`config.mk`:
```
export PLATFORM = asap7
export DESIGN_NAME = req_extension_mc
export DESIGN_NICKNAME = d
export VERILOG_FILES = /design/src/rtl/req_ext_pkg.sv /design/src/rtl/req_ext_channel.sv /design/src/rtl/req_extension_mc.sv
export SDC_FILE = /design/constraint.sdc
export NUM_CORES = 1
export LEC_CHECK = 0
export BUFFER_PORTS_ARGS = -buffer_cell BUFx3_ASAP7_75t_R
export CORE_ASPECT_RATIO = 1.25
export CORE_UTILIZATION = 55
export CORNER = TC
export CTS_CLUSTER_DIAMETER = 15
export DETAILED_ROUTE_END_ITERATION = 6
export GPL_ROUTABILITY_DRIVEN = 1
export PLACE_DENSITY = 0.83
export SLEW_MARGIN = 30
export SYNTH_ARGS = -nofsm -noshare
export SYNTH_HDL_FRONTEND = slang
export SYNTH_SLANG_ARGS = --single-unit
```
`constraint.sdc`:
```
# times in ps, capacitances in fF
create_clock -name clk -period 337 [get_ports clk]
set_input_delay 16.85 -clock clk [delete_from_list [all_inputs] [get_ports clk]]
set_output_delay 16.85 -clock clk [all_outputs]
set_load 2 [all_outputs]
```
`src/rtl/req_ext_pkg.sv`:
```
// Shared types for the multi-channel request stretcher.
package req_ext_pkg;

    typedef enum logic [1:0] {
        EXT_RETRIG,
        EXT_QUEUE,
        EXT_DROP
    } ext_mode_e;

    typedef enum logic [1:0] {
        S_IDLE,
        S_STRETCH,
        S_GAP
    } ext_state_e;

endpackage

```
`src/rtl/req_ext_channel.sv`:
```
// One stretcher channel: IDLE/STRETCH/GAP FSM with its counters, pending flag
// and registered status outputs.
//
//   state     | meaning
//   ----------+---------------------------------------------------------
//   S_IDLE    | ext low, waiting for a request
//   S_STRETCH | ext high, cnt counts 1..LEN, ack ends early
//   S_GAP     | ext low for GAP_LEN cycles, pend/req restarts a stretch
module req_ext_channel
    import req_ext_pkg::*;
#(
    parameter int        LEN     = 21,
    parameter int        GAP_LEN = 1,
    parameter ext_mode_e MODE    = EXT_RETRIG
) (
    input  logic clk,
    input  logic reset,
    input  logic req,
    input  logic ack,
    output logic ext,
    output logic done,
    output logic dropped,
    output logic busy
);

    localparam int CNT_W = $clog2(LEN + 1);
    localparam int GAP_W = $clog2(GAP_LEN + 1);

    ext_state_e       state;
    logic [CNT_W-1:0] cnt;
    logic [GAP_W-1:0] gcnt;
    logic             pend;
    logic             req_prev;
    logic             new_req;

    // While stretching, only a fresh request (rising edge) counts as a
    // re-request; a held req then yields the LEN-high / GAP_LEN-low cadence.
    assign new_req = req & ~req_prev;
    assign busy    = (state != S_IDLE);

    always_ff @(posedge clk or posedge reset) begin
        if (reset) begin
            state    <= S_IDLE;
            cnt      <= '0;
            gcnt     <= '0;
            pend     <= 1'b0;
            req_prev <= 1'b0;
            ext      <= 1'b0;
            done     <= 1'b0;
            dropped  <= 1'b0;
        end else begin
            req_prev <= req;
            done     <= 1'b0;
            dropped  <= 1'b0;
            case (state)
                S_IDLE: begin
                    if (req) begin
                        state <= S_STRETCH;
                        cnt   <= CNT_W'(1);
                        ext   <= 1'b1;
                    end
                end
                S_STRETCH: begin
                    if (ack) begin
                        state <= S_GAP;
                        cnt   <= '0;
                        gcnt  <= GAP_W'(1);
                        ext   <= 1'b0;
                        done  <= 1'b1;
                    end else begin
                        if (MODE == EXT_RETRIG && new_req) begin
                            cnt <= CNT_W'(1);
                        end else if (cnt == CNT_W'(LEN)) begin
                            state <= S_GAP;
                            cnt   <= '0;
                            gcnt  <= GAP_W'(1);
                            ext   <= 1'b0;
                            done  <= 1'b1;
                        end else begin
                            cnt <= cnt + CNT_W'(1);
                        end
                        if (MODE == EXT_QUEUE && new_req) begin
                            if (pend) dropped <= 1'b1;
                            else      pend    <= 1'b1;
                        end
                        if (MODE == EXT_DROP && new_req) begin
                            dropped <= 1'b1;
                        end
                    end
                end
                S_GAP: begin
                    if (gcnt == GAP_W'(GAP_LEN)) begin
                        gcnt <= '0;
                        pend <= 1'b0;
                        if (pend || req) begin
                            state <= S_STRETCH;
                            cnt   <= CNT_W'(1);
                            ext   <= 1'b1;
                        end else begin
                            state <= S_IDLE;
                        end
                    end else begin
                        gcnt <= gcnt + GAP_W'(1);
                        if (req) pend <= 1'b1;
                    end
                end
                default: begin
                    state <= S_IDLE;
                    cnt   <= '0;
                    gcnt  <= '0;
                    pend  <= 1'b0;
                    ext   <= 1'b0;
                end
            endcase
        end
    end

endmodule

```
`src/rtl/req_extension_mc.sv`:
```
// Multi-channel request stretcher: NUM_CH independent channels turning short
// req pulses into guaranteed-width ext levels with a guaranteed low gap.
module req_extension_mc
    import req_ext_pkg::*;
#(
    parameter int        NUM_CH  = 4,
    parameter int        LEN     = 21,
    parameter int        GAP_LEN = 1,
    parameter ext_mode_e MODE    = EXT_RETRIG
) (
    input  logic              clk,
    input  logic              reset,
    input  logic [NUM_CH-1:0] req_i,
    input  logic [NUM_CH-1:0] ack_i,
    output logic [NUM_CH-1:0] ext_o,
    output logic [NUM_CH-1:0] done_o,
    output logic [NUM_CH-1:0] dropped_o,
    output logic              busy_o
);

    if (NUM_CH < 1) begin : g_bad_num_ch
        $error("req_extension_mc: NUM_CH must be >= 1");
    end
    if (LEN < 1) begin : g_bad_len
        $error("req_extension_mc: LEN must be >= 1");
    end
    if (GAP_LEN < 1) begin : g_bad_gap_len
        $error("req_extension_mc: GAP_LEN must be >= 1");
    end

    logic [NUM_CH-1:0] busy_ch;

    for (genvar i = 0; i < NUM_CH; i++) begin : g_ch
        req_ext_channel #(
            .LEN     (LEN),
            .GAP_LEN (GAP_LEN),
            .MODE    (MODE)
        ) u_ch (
            .clk     (clk),
            .reset   (reset),
            .req     (req_i[i]),
            .ack     (ack_i[i]),
            .ext     (ext_o[i]),
            .done    (done_o[i]),
            .dropped (dropped_o[i]),
            .busy    (busy_ch[i])
        );
    end

    assign busy_o = |busy_ch;

endmodule
```
# Word level (Yosys, flattened, before mapping)
# Cells that the tools add are included.
[word_totals]
regBits = 48
latchBits = 0
ram_bits = 0
romBits = 0
out_inout_bits = 13
elab_cells = 253
memories = 0
[classes]
n_addsub = 8
n_mul = 0
n_div = 0
n_lt_le_gt_ge = 0
eq_ne = 36
shift = 0
mux = 128
bitwise = 16
n_reduce_logical = 37
[op_table]
columns = ["op", "n"]
rows = [
  ["5-bit 2-to-1 mux", 24],
  ["1-bit 2-to-1 mux", 64],
  ["5-bit case mux with 3 select lines", 4],
  ["2-bit 2-to-1 mux", 20],
  ["3-bit by 2-bit inequality test with 1-bit output (second input constant)", 8],
  ["1-bit case mux with 3 select lines", 8],
  ["2-bit case mux with 3 select lines", 4],
  ["3-bit AND reduction", 8],
  ["5-bit by 1-bit adder with 5-bit output (second input constant)", 4],
  ["5-bit equality test (second input constant)", 4],
  ["5-bit AND reduction", 4],
  ["2-bit by 1-bit inequality test with 1-bit output (second input constant)", 8],
  ["4-bit AND reduction", 4],
  ["3-bit inequality test (second input constant)", 4],
  ["1-bit inverter", 12],
  ["2-bit by 1-bit equality test with 1-bit output (second input constant)", 4],
  ["2-bit equality test (second input constant)", 4],
  ["2-bit logical NOT", 4],
  ["2-bit inequality test (second input constant)", 4],
  ["1-bit case mux with 2 select lines", 4],
  ["2-bit AND reduction", 4],
  ["2-bit nonzero test", 4],
  ["2-bit OR reduction", 4],
  ["1-bit adder (second input constant)", 4],
  ["other kinds (3)", 9],
]

# Logic depth before layout (Yosys ltp)
# Gate-level depths: netlist of run 1.
[depth]
depth_word = 5
depth_mapped = 7

# Modules after synthesis
# Synthesis of run 1 repeated with hierarchy kept, for this count alone.
[unflattened]
hier_cells = 269
area_unflattened_um2 = 38.943
[modules_own_cells]
columns = ["mod", "n_inst", "cells_each", "area_each_um2", "seq_area_each_um2"]
rows = [
  ["req_ext_channel", 4, 67, 9.710, 4.549],
  ["req_extension_mc", 1, 1, 0.102, 0.000],
]

# Least setup slack after synthesis of run 1
# Ideal clock, no wire load.
[synth_path]
path_kind = "register -> register"
startpoint = "reg g_ch[3].u_ch.state[0]"
endpoint = "reg g_ch[3].u_ch.cnt[4]"
setup_time_ps = 18.5
arrival_time_ps = 266.4
required_time_ps = 318.5
slack_ps = 52.1
path_stages_with_launch = 7
n_path_buf = 1
synth_period_minus_slack_ps = 284.9
path_cell_list = "DFFASRHQNx1 -> AND2x2 -> AO32x1 -> BUFx6f -> OR5x1 -> XOR2x2 -> AND2x4"
[synth_via]
elab_chain_cells = 3
elab_cells_between_ends = 8
classes_between = "eq/ne: 5; mux: 1; reduce/logical: 2"
[synth_lines]
columns = ["item", "line", "text"]
rows = [
  ["start: declaration", "req_ext_channel.sv:29", "ext_state_e state;"],
  ["start signal: assignment", "req_ext_channel.sv:43", "state <= S_IDLE;"],
  ["start signal: assignment", "req_ext_channel.sv:58", "state <= S_STRETCH;"],
  ["start signal: assignment", "req_ext_channel.sv:65", "state <= S_GAP;"],
  ["2-bit equality test / 2-bit logical NOT (equally long branches)", "req_ext_channel.sv:55", "case (state)"],
  ["2-bit by 1-bit inequality test with 1-bit output (no line) / 2-bit inequality test (equally long branches)", "--", ""],
  ["3-bit AND reduction (no line)", "--", ""],
  ["end signal: assignment", "req_ext_channel.sv:80", "cnt <= cnt + CNT_W'(1);"],
  ["end: declaration", "req_ext_channel.sv:30", "logic [CNT_W-1:0] cnt;"],
]
# Parallel ways exist; a longest one is shown, timed or not.
# A chain may end at the register's enable or synchronous reset.

# Final worst setup path of run 1
[layout_path]
startpoint = "reg g_ch[1].u_ch.state[1]"
endpoint = "reg g_ch[1].u_ch.cnt[4]"
[layout_via]
elab_chain_cells = 3
elab_cells_between_ends = 8
classes_between = "eq/ne: 5; mux: 1; reduce/logical: 2"
[layout_lines]
columns = ["item", "line"]
rows = [
  ["start: declaration", "req_ext_channel.sv:29"],
  ["start signal: assignment", "req_ext_channel.sv:43"],
  ["start signal: assignment", "req_ext_channel.sv:58"],
  ["start signal: assignment", "req_ext_channel.sv:65"],
  ["2-bit equality test / 2-bit logical NOT (equally long branches)", "req_ext_channel.sv:55"],
  ["2-bit by 1-bit inequality test with 1-bit output (no line) / 2-bit inequality test (equally long branches)", "--"],
  ["3-bit AND reduction (no line)", "--"],
  ["end signal: assignment", "req_ext_channel.sv:80"],
  ["end: declaration", "req_ext_channel.sv:30"],
]
# Parallel ways exist; a longest one is shown, timed or not.

==> out/qor.yml, run 1 <==
status:
  status: "finished with violations"
  violations: "hold timing"
placement:
  dpl.hpwl_um: 406.2
  gp_congestion: 0.5107
  dp_cells: 365
  io_buffers: 18
clock_tree:
  clock_path_buffers: 2
  cts_buffers: 5
  cts-root-buf: "BUFx2"
  cts.sinks: 48
  cts_tree: "done"
  clkLatencyLatePin_ps: 57
  postCtsSetupRepairBufs: 0
  htreeDepth: 2
  cts_resized: 0
  cts.clk_slew.worst_paths_ps: 44
synthesis:
  synth_seq_cells: 48
  synthTopCellsByArea: "DFFASRHQNx1, OAI21x1, INVx1"
  post_synth_instance_area_um2: 36.32
  synth_top_area_cell: "DFFASRHQNx1"
  synth_top_area_share_pct: 50.10
  yosys_warnings: 1
  synth_cell_types: 29
  ys_seq_area_share_pct: 50.10
  syn_inst: 250
  synth_area_per_cell_um2: 0.1453
detailed_routing:
  avgRoutedWirePerCell_um: 1.383
  drc: 0
  ant_nets: 0
  vias_per_cell: 6.013
  drt_iter0_drc: 69
  finalWirelength_um: 538
  dr.pass1.iters: 3
  via_count: 2339
final_layout:
  fin_nets: 333
  final_cell_count_no_fill: 389
  diodes: 0
  layout_common_cells: "DFFASRHQNx1, TIEHIx1, INVx1"
  syn_to_final_growth_pct: 16.06
  fin_util_pct: 65.38
  drive_gt1_share_pct: 27.86
global_routing:
  grtUsageTotal_pct: 6.697
  grt_pass1_vias: 2220
  grt-ovfl-total: 0
  grt_pass1_wl_um: 919
  grt_max_degree: 49
pwr:
  powerDensity_nw_per_um2: 15930
  leakage_nw: 25.63
  power_mw: 0.6713
  irDropWorstVdd_uv: 3473
timing:
  tns_ps: 0
  finalCritPeriodShare_pct: 87.36
  tightest_slew_ps: 206.0
  min_period_ps: 294.4
  finalHoldViolations: 11
  max_slew_margin_pct: 35.62
  final.setup_skew_ps: 6.517
  holdWs_ps: -1.882
  slew_violations: 0
  rsz0062_at_grt: "no"
  setup_viol: 0
  max_freq_ghz: 3.397
worst_setup_path:
  critPathMaxStageDelay_ps: 86
  cp.arrival_ps: 341
  crit_type: "flip-flop to flip-flop"
  path_cells: "OR2x2 -> AO32x1 -> OR5x1 -> XOR2x2 -> AND2x4"
  r2r_setup_slack_ps: 43
  critical_path.top_delay_family: "simple AND/OR/NAND/NOR gates"
  path_max_fanout: 6
  crit_buf_inv: 0
  cpMaxStageDelayCell: "DFFASRHQNx1"
  cp-end-kind: "flip-flop"
  cp-start-kind: "flip-flop"
  required_ps: 383
job:
  maxCapViolations: 0
floorplanning:
  die_h_um: 11.09
  core_area_um2: 64.47
  die_x_um: 9.268
  design.die.area_um2: 102.7
  start_util_pct: 56.33
  rows: 33
  pin_count: 23
hold_path:
  worst_hold_path_type: "input port to async pin"
-- layer usage --
metal | up-vias | GRT usage [%] | wire, um
M6 | 0 | 0 | 0
M3 | 102 | 14.56 | 291
M1 | 918 | - | -
M5 | 0 | 2.102 | 13
M4 | 17 | 1.859 | 36
M7 | - | 0 | 0
M2 | 1302 | 14.08 | 195
-- synthesized netlist by cell type --
cell	instances
DFFASRHQNx1	48
INVx1	41
AND2x2	19
BUFx2	19
OAI21x1	19
AO21x1	14
AND3x1	11
OR5x1	8
OA21x2	7
OR3x1	7
NAND2x1	6
NOR2x1	5
OR2x2	5
XOR2x2	5
AND4x1	4
AO32x1	4
AOI21x1	4
BUFx6f	4
OA211x2	4
AND2x4	2
AND5x1	2
AO221x1	2
AOI211x1	2
AOI22x1	2
OR4x1	2
AO22x1	1
OA22x2	1
TIEHIx1	1
TIELOx1	1
-- flip-flops by register name (all words and copies together) (netlist names) --
signal,cells
g_ch.u_ch.cnt,20
g_ch.u_ch.state,8
g_ch.u_ch.done,4
g_ch.u_ch.ext,4
g_ch.u_ch.gcnt,4
g_ch.u_ch.pend,4
g_ch.u_ch.req_prev,4
-- repair_timing --
action / in CTS / in global routing
endpoints found under the setup margin: 0 / 0
hold endpoints to repair: 12 / 1
hold buffers: 16 / 1
-- final timing paths --
check	startpoint	end	depth (start not counted)
max in group asynchronous	reset	g_ch[3].u_ch.state[0]	2
worst min register to register	g_ch[0].u_ch.ext	g_ch[0].u_ch.ext	1
worst min-delay path	reset	g_ch[3].u_ch.cnt[4]	2
worst max-delay path	g_ch[1].u_ch.state[1]	g_ch[1].u_ch.cnt[4]	5
worst max register to register	g_ch[1].u_ch.state[1]	g_ch[1].u_ch.cnt[4]	5
min in group clk	ack_i[1]	g_ch[1].u_ch.cnt[0]	5
-- logic make-up (layout without fill, tap and decap cells) --
family                 Yosys count  in the layout  synth area share (%)
buffers and inverters           64             87                 10.36
AO/OA/AOI/OAI                   60             60                 18.63
AND/OR/NAND/NOR                 71             71                 18.47
XOR/XNOR                         5              5                 2.208
other                            2             52                0.2409
flip-flops                      48             48                 50.10
-- stage by stage --
| stage | instance area [um^2] | setup WS, ps |
|---|---|---|
| detailed placement | 40.40 | 47.60 |
| finish | 42.15 | 42.59 |
| floorplan | 38.51 | 52.08 |
| global placement | 40.40 | 53.38 |
| global route | 42.15 | 32.63 |
| CTS | 42.08 | 42.01 |
-- worst register-to-register path, stage by stage, from the launching register on --
cell	delay [ps]
DFFASRHQNx1	86
OR2x2	34
AO32x1	49
OR5x1	59
XOR2x2	39
AND2x4	18
-- final cells by class --
| cell class | instances | area (um^2) |
|---|---|---|
| Clock inverter | 2 | 0.1458 |
| Fill cell | 349 | 22.32 |
| Clock buffer | 5 | 0.3645 |
| Multi-Input combinational cell | 136 | 14.27 |
| Tie cell | 52 | 2.274 |
| Tap cell | 66 | 1.925 |
| Inverter | 41 | 1.808 |
| Sequential cell | 48 | 18.20 |
| Timing Repair Buffer | 39 | 3.164 |
-- report_power, final --
group | internal (mW) | leakage (nW) | total, mW | switching, mW
Sequential | 0.227 | 7.92 | 0.293 | 0.0665
Combinational | 0.157 | 17.2 | 0.308 | 0.151
Clock | 0.0178 | 0.495 | 0.0702 | 0.0524
(Power assumes the default switching activity.)
==> run 2, diff against run 1 <==
BUFFER_PORTS_ARGS = unset   (was -buffer_cell BUFx3_ASAP7_75t_R)
CTS_CLUSTER_DIAMETER = 10   (was 15)
DONT_BUFFER_PORTS = 1   (was unset)
PLACE_DENSITY = 0.8   (was 0.83)
==> run 2 against run 1 <==
Compared with the run above: the flow still finishes with violations (hold timing); clock skew increased by 0.18 ps; clock power increased by 19%; critical endpoint unchanged; combinational power decreased by 4%.
==> out/qor.yml, run 2 (synthesized netlist as in run 1, its figures left out) <==
status:
  status: "finished with violations"  # unchanged
  violations: "hold timing"  # unchanged
final_layout:
  final_area_um2: 41.52  # was 42.15 um^2
  largest_reg_flops: 20  # unchanged
  nFillCells: 328  # was 349
  diodes: 0  # unchanged
  top_register: "g_ch.u_ch.cnt"  # unchanged
  fin_util_pct: 64.41  # was 65.38%
  syn_to_final_growth_pct: 14.33  # was 16.06%
  reg_top3: "g_ch.u_ch.cnt (20), g_ch.u_ch.state (8)"  # unchanged
  fin_nets: 325  # was 333
  layout_common_cells: "DFFASRHQNx1, TIEHIx1, INVx1"  # unchanged
  final_cell_count_no_fill: 382  # was 389
  drive_gt1_share_pct: 26.27  # was 27.86%
job:
  maxCapViolations: 0  # unchanged
global_routing:
  grtUsageTotal_pct: 6.665  # was 6.697%
  grt_pass1_wl_um: 915  # was 919 um
  grt_pass1_vias: 2210  # was 2220
  grt_max_degree: 49  # unchanged
  grt-ovfl-total: 0  # unchanged
clock_tree:
  clkLatencyLatePin_ps: 57  # about the same
  clock_path_buffers: 2  # unchanged
  htreeDepth: 2  # unchanged
  cts_buffers: 5  # unchanged
  cts-root-buf: "BUFx2"  # unchanged
  cts_resized: 0  # unchanged
  postCtsSetupRepairBufs: 0  # unchanged
  cts.sinks: 48  # unchanged
  hold_buffers: 27  # was 16
  cts_tree: "done"  # unchanged
  cts.clk_slew.worst_paths_ps: 42  # was 44 ps
placement:
  io_buffers: 0  # was 18
  dpl.hpwl_um: 382.7  # was 406.2 um
  dpl_cell_area_um2: 38.83  # was 40.40 um^2
  gp_congestion: 0.5636  # was 0.5107
  pre_cts_slack_ps: 39.08  # was 47.60 ps
  dp_cells: 347  # was 365
pwr:
  pwr-share-clk_pct: 12.4  # was 10.5%
  power_mw: 0.6692  # was 0.6713 mW
  powerDensity_nw_per_um2: 16120  # was 15930 nW/um^2
  power_switching_mw: 0.2667  # was 0.2698 mW
  irDropWorstVdd_uv: 3657  # was 3473 uV
  sw_frac_of_total_pct: 39.86  # was 40.20%
  power.internal_mw: 0.4024  # was 0.4014 mW
  leakage_nw: 24.65  # was 25.63 nW
  power_frac_seq_pct: 43.4  # was 43.7%
  p_comb_share_pct: 44.1  # was 45.9%
floorplanning:
  start_util_pct: 56.33  # unchanged
  die_h_um: 11.09  # unchanged
  die_x_um: 9.268  # unchanged
  rows: 33  # unchanged
  design.die.area_um2: 102.7  # unchanged
  pin_count: 23  # unchanged
  core_area_um2: 64.47  # unchanged
hold_path:
  worst_hold_path_type: "input port to async pin"  # unchanged
worst_setup_path:
  cp-start-kind: "flip-flop"  # unchanged
  rr_startpoint: "g_ch[1].u_ch.state[1]"  # unchanged
  crit_type: "flip-flop to flip-flop"  # unchanged
  cp.arrival_ps: 347  # was 341 ps
  cp-end-kind: "flip-flop"  # unchanged
  path_max_fanout: 9  # was 6
  crit_path_start: "g_ch[1].u_ch.state[1]"  # unchanged
  required_ps: 379  # was 383 ps
detailed_routing:
  dr.pass1.iters: 3  # unchanged
  wl_m4_um: 35  # was 36 um
  wl_m2_um: 194  # was 195 um
  drt_iter0_drc: 50  # was 69
  vias_per_cell: 6.050  # was 6.013
  via_count: 2311  # was 2339
  finalWirelength_um: 528  # was 538 um
  ant_nets: 0  # unchanged
  dr_wl_m3_um: 283  # was 291 um
  avgRoutedWirePerCell_um: 1.382  # was 1.383 um
  drc: 0  # unchanged
timing:
  tns_ps: 0  # unchanged
  finalCritPeriodShare_pct: 90.53  # was 87.36%
  slew_violations: 0  # unchanged
  holdWs_ps: -5.907  # was -1.882 ps
  finalHoldViolations: 7  # was 11
  rsz0062_at_grt: "no"  # unchanged
  max_freq_ghz: 3.278  # was 3.397 GHz
  final.setup_skew_ps: 6.698  # was 6.517 ps
  worst_slack_ps: 31.92  # was 42.59 ps
  setup_viol: 0  # unchanged
  tightest_slew_ps: 226.9  # was 206.0 ps
  max_slew_margin_pct: 29.10  # was 35.62%
  min_period_ps: 305.1  # was 294.4 ps
[run 2: area by class of cell]
| class | count | area (um^2) | share of cell area [%] |
|---|---|---|---|
| flip-flops and latches | 48 | 18.20 | 43.82 |
| multi-input cells | 136 | 14.27 | 34.37 |
| repair buffers | 31 | 2.318 | 5.583 |
| tie cells | 52 | 2.274 | 5.478 |
| well taps | 66 | 1.925 | 4.635 |
| inverters | 41 | 1.808 | 4.354 |
| clock buffers | 6 | 0.5686 | 1.369 |
| clock inverters | 2 | 0.1604 | 0.3862 |
[run 2: path summary, 6_finish.rpt]
kind | end | slack [ps] | cells past startpoint
worst max-delay path | g_ch[1].u_ch.cnt[4] | 32 | 5
worst min-delay path | g_ch[2].u_ch.cnt[2] | -6 | 2
max in group asynchronous | g_ch[0].u_ch.cnt[2] | 285 | 2
worst max register to register | g_ch[1].u_ch.cnt[4] | 32 | 5
min in group clk | g_ch[1].u_ch.cnt[0] | 1 | 5
worst min register to register | g_ch[0].u_ch.ext | 57 | 1
[run 2: critical path: stages, from the launching register on]
cell and delay, ps:
DFFASRHQNx1 93, OR2x2 35, AO32x1 49, OR5x1 58, XOR2x2 38, AND2x4 18
[run 2: power by group through the flow]
stage                     sequential (mW)  clock, mW  combinational (mW)
after CTS                           0.290     0.0853               0.295
after floorplan                     0.275          0               0.307
after global routing                0.296     0.0899               0.311
final                               0.291     0.0833               0.295
after global placement              0.295          0               0.279
after detailed placement            0.296          0               0.282
[run 2: routing by layer]
| metal | GRT usage, % | share of wire (%) |
|---|---|---|
| M2 | 14.15 | 37 |
| M3 | 14.59 | 54 |
| M4 | 1.741 | 6.6 |
| M5 | 1.896 | 2.7 |
| M6 | 0 | 0 |
| M7 | 0 | 0 |
==> run 3, diff against run 2 <==
SYNTH_HIERARCHICAL = 1   (was unset)
SYNTH_MINIMUM_KEEP_SIZE = 0   (was unset)
==> run 3 against run 2 <==
Compared with the run above: the flow now finishes without violations; flip-flop and latch count did not move; first-iteration DRC count fell by 8.0%; sequential share of layout area fell by 2.6 points; count of clock-buffer cells in the layout rose by 1; register-to-register slack improved by 20 ps; worst hold slack improved by 13 ps; non-clock buffer count rose by 5; global-route usage rose by 0.13 points; area after synthesis rose by 7.2%; critical path type unchanged; synthesized cell count rose by 7.6%; critical endpoint is now g_ch[0].u_ch/cnt[1].
==> out/qor.yml, run 3 <==
status:
  status: "finished, final reports clean"  # was finished with violations
worst_setup_path:
  cpMaxStageDelayCell: "DFFASRHQNx1"  # unchanged
  path_cells: "OR2x2 -> AO32x1 -> AO21x1 -> OA211x2"  # was OR2x2 -> AO32x1 -> OR5x1 -> XOR2x2 -> AND2x4
  critPathMaxStageDelay_ps: 96  # was 93 ps
  cp.depth: 4  # was 5
  path_max_fanout: 12  # was 9
  reg2reg_depth: 4  # was 5
  critical_path.top_delay_family: "compound AO/OA/AOI/OAI gates"  # was simple AND/OR/NAND/NOR gates
  r2r_end: "g_ch[0].u_ch/cnt[1]"  # was g_ch[1].u_ch.cnt[4]
  required_ps: 393  # was 379 ps
  cp.arrival_ps: 340  # was 347 ps
  rr_startpoint: "g_ch[0].u_ch/state[1]"  # was g_ch[1].u_ch.state[1]
  crit_type: "flip-flop to flip-flop"  # unchanged
  crit_buf_inv: 0  # unchanged
  cp-start-kind: "flip-flop"  # unchanged
  cp-end-kind: "flip-flop"  # unchanged
  r2r_setup_slack_ps: 52  # was 32 ps
floorplanning:
  design.die.area_um2: 108.7  # was 102.7 um^2
  die_x_um: 9.526  # was 9.268 um
  rows: 34  # was 33
  pin_count: 23  # unchanged
  core_area_um2: 68.41  # was 64.47 um^2
  die_h_um: 11.41  # was 11.09 um
  start_util_pct: 56.93  # was 56.33%
detailed_routing:
  ant_nets: 0  # unchanged
  drc: 0  # unchanged
  avgRoutedWirePerCell_um: 1.416  # was 1.382 um
  dr.pass1.iters: 3  # unchanged
  vias_per_cell: 6.289  # was 6.050
  via_count: 2572  # was 2311
  finalWirelength_um: 579  # was 528 um
  drt_iter0_drc: 46  # was 50
final_layout:
  seqCellArea_um2: 18.20  # unchanged
  fin_nets: 350  # was 325
  final_cell_count_no_fill: 409  # was 382
  drive_gt1_share_pct: 31.67  # was 26.27%
  layout_common_cells: "DFFASRHQNx1, TIEHIx1, INVx1"  # unchanged
  fin_util_pct: 64.56  # was 64.41%
  reg_top3: "g_ch.u_ch/cnt (20), g_ch.u_ch/state (8)"  # was g_ch.u_ch.cnt (20), g_ch.u_ch.state (8)
  top_register: "g_ch.u_ch/cnt"  # was g_ch.u_ch.cnt
  diodes: 0  # unchanged
  largest_reg_flops: 20  # unchanged
  final_area_um2: 44.16  # was 41.52 um^2
  nFillCells: 374  # was 328
  multiInputGateArea_um2: 16.43  # was 14.27 um^2
  syn_to_final_growth_pct: 13.40  # was 14.33%
placement:
  gp_congestion: 0.5528  # was 0.5636
  dpl.hpwl_um: 426.4  # was 382.7 um
  io_buffers: 0  # unchanged
  dpl_cell_area_um2: 40.98  # was 38.83 um^2
  dp_cells: 367  # was 347
timing:
  max_slew_margin_pct: 64.48  # was 29.10%
  finalCritPeriodShare_pct: 84.53  # was 90.53%
  slew_violations: 0  # unchanged
  tightest_slew_ps: 113.7  # was 226.9 ps
  final.setup_skew_ps: 6.504  # was 6.698 ps
  max_freq_ghz: 3.511  # was 3.278 GHz
  rsz0062_at_grt: "no"  # unchanged
  tns_ps: 0  # unchanged
  min_period_ps: 284.9  # was 305.1 ps
  setup_viol: 0  # unchanged
  finalHoldViolations: 0  # was 7
synthesis:
  ys_seq_area_share_pct: 46.72  # was 50.10%
  synth_top_area_cell: "DFFASRHQNx1"  # unchanged
  synthArstFlopShare_pct: 100.0  # unchanged
  synth_common_cells: "DFFASRHQNx1, INVx1, OAI21x1"  # was DFFASRHQNx1, INVx1, AND2x2, BUFx2, OAI21x1
  yosysMostFrequentCell: "DFFASRHQNx1"  # unchanged
  synth_flop_cell: "DFFASRHQNx1"  # unchanged
  synth_area_per_cell_um2: 0.1448  # was 0.1453 um^2
  synth_seq_cells: 48  # unchanged
  synthTopCellsByArea: "DFFASRHQNx1, OAI21x1, INVx1"  # unchanged
  synth_cell_types: 26  # was 29
  synth_top_area_share_pct: 46.72  # was 50.10%
  yosys_warnings: 36  # was 1
  syn_inst: 269  # was 250
  post_synth_instance_area_um2: 38.94  # was 36.32 um^2
clock_tree:
  cts.clk_slew.worst_paths_ps: 44  # was 42 ps
  postCtsSetupRepairBufs: 0  # unchanged
  htreeDepth: 2  # unchanged
  cts_tree: "done"  # unchanged
  cts_resized: 0  # unchanged
  cts_buffers: 5  # unchanged
  cts-root-buf: "BUFx2"  # unchanged
  cts.sinks: 48  # unchanged
  clock_path_buffers: 2  # unchanged
  clkLatencyLatePin_ps: 57  # about the same
pwr:
  power_mw: 0.6944  # was 0.6692 mW
  powerDensity_nw_per_um2: 15720  # was 16120 nW/um^2
  leakage_nw: 27.65  # was 24.65 nW
  irDropWorstVdd_uv: 3056  # was 3657 uV
hold_path:
  worstHoldEndpoint: "g_ch[3].u_ch/req_prev"
  worst_hold_path_type: "input port to flip-flop"  # was input port to async pin
  min_from: "req_i[3]"
  min_path_cells: 4
global_routing:
  grt-ovfl-total: 0  # unchanged
  grtUsageTotal_pct: 6.795  # was 6.665%
  grt_pass1_wl_um: 998  # was 915 um
  grt_pass1_vias: 2389  # was 2210
  grt_max_degree: 15  # was 49
job:
  maxCapViolations: 0  # unchanged
run 3: area by class of cell:
class | instances | area share [%]
Tap cell | 68 | 4.490
Sequential cell | 48 | 41.20
Timing Repair Buffer | 36 | 6.009
Multi-Input combinational cell | 153 | 37.21
Inverter | 44 | 4.358
Tie cell | 52 | 5.150
Clock buffer | 7 | 1.387
Clock inverter | 1 | 0.1981
run 3: worst min-delay path, stage by stage:
cell and delay [ps]:
BUFx2 15, BUFx2 17, BUFx2 19, BUFx2 19
run 3: routing by layer:
layer  up-vias  track usage (%)  wire, um
M1        1002                -         -
M2        1438            15.23       214
M3         113            13.96       305
M4          19            1.836        43
M5           0            2.192        16
M6           0                0         0
M7           -                0         0
run 3: repair_timing:
item	CTS	global route
endpoints found under the hold margin	70	0
setup endpoints to repair	0	0
hold buffers	34	0
run 3: worst max path at each step:
stage	start	to	slack, ps
finish	g_ch[0].u_ch/state[1]	g_ch[0].u_ch/cnt[1]	52
global route	g_ch[0].u_ch/state[1]	g_ch[0].u_ch/cnt[4]	45
CTS	g_ch[0].u_ch/state[1]	g_ch[0].u_ch/cnt[1]	52
detailed placement	g_ch[0].u_ch/state[1]	g_ch[0].u_ch/cnt[3]	57
global placement	g_ch[1].u_ch/state[1]	g_ch[1].u_ch/cnt[1]	63
floorplan	g_ch[0].u_ch/state[1]	g_ch[0].u_ch/cnt[4]	110
run 3: cells by family (layout without fill, tap and decap cells):
logic type | after synthesis | in the layout | share of synthesized area (%)
buf+inv | 60 | 88 | 10.18
flops | 48 | 48 | 46.72
simple gates | 85 | 85 | 21.38
other cells | 8 | 52 | 0.8985
compound gates | 68 | 68 | 20.82
run 3: through the flow:
stage	setup slack, ps	hold WS, ps
floorplan	110.4	6.474
global placement	62.52	6.608
detailed placement	57.12	6.602
CTS	52.31	5.872
global route	44.89	3.541
finish	52.15	7.071
run 3: report_power, final:
group	total (mW)	internal [mW]	leakage, nW	switching [mW]
Sequential	0.300	0.227	7.93	0.0727
Clock	0.0834	0.0295	0.750	0.0539
Combinational	0.311	0.149	19.0	0.162
Total	0.694	0.406	27.7	0.288
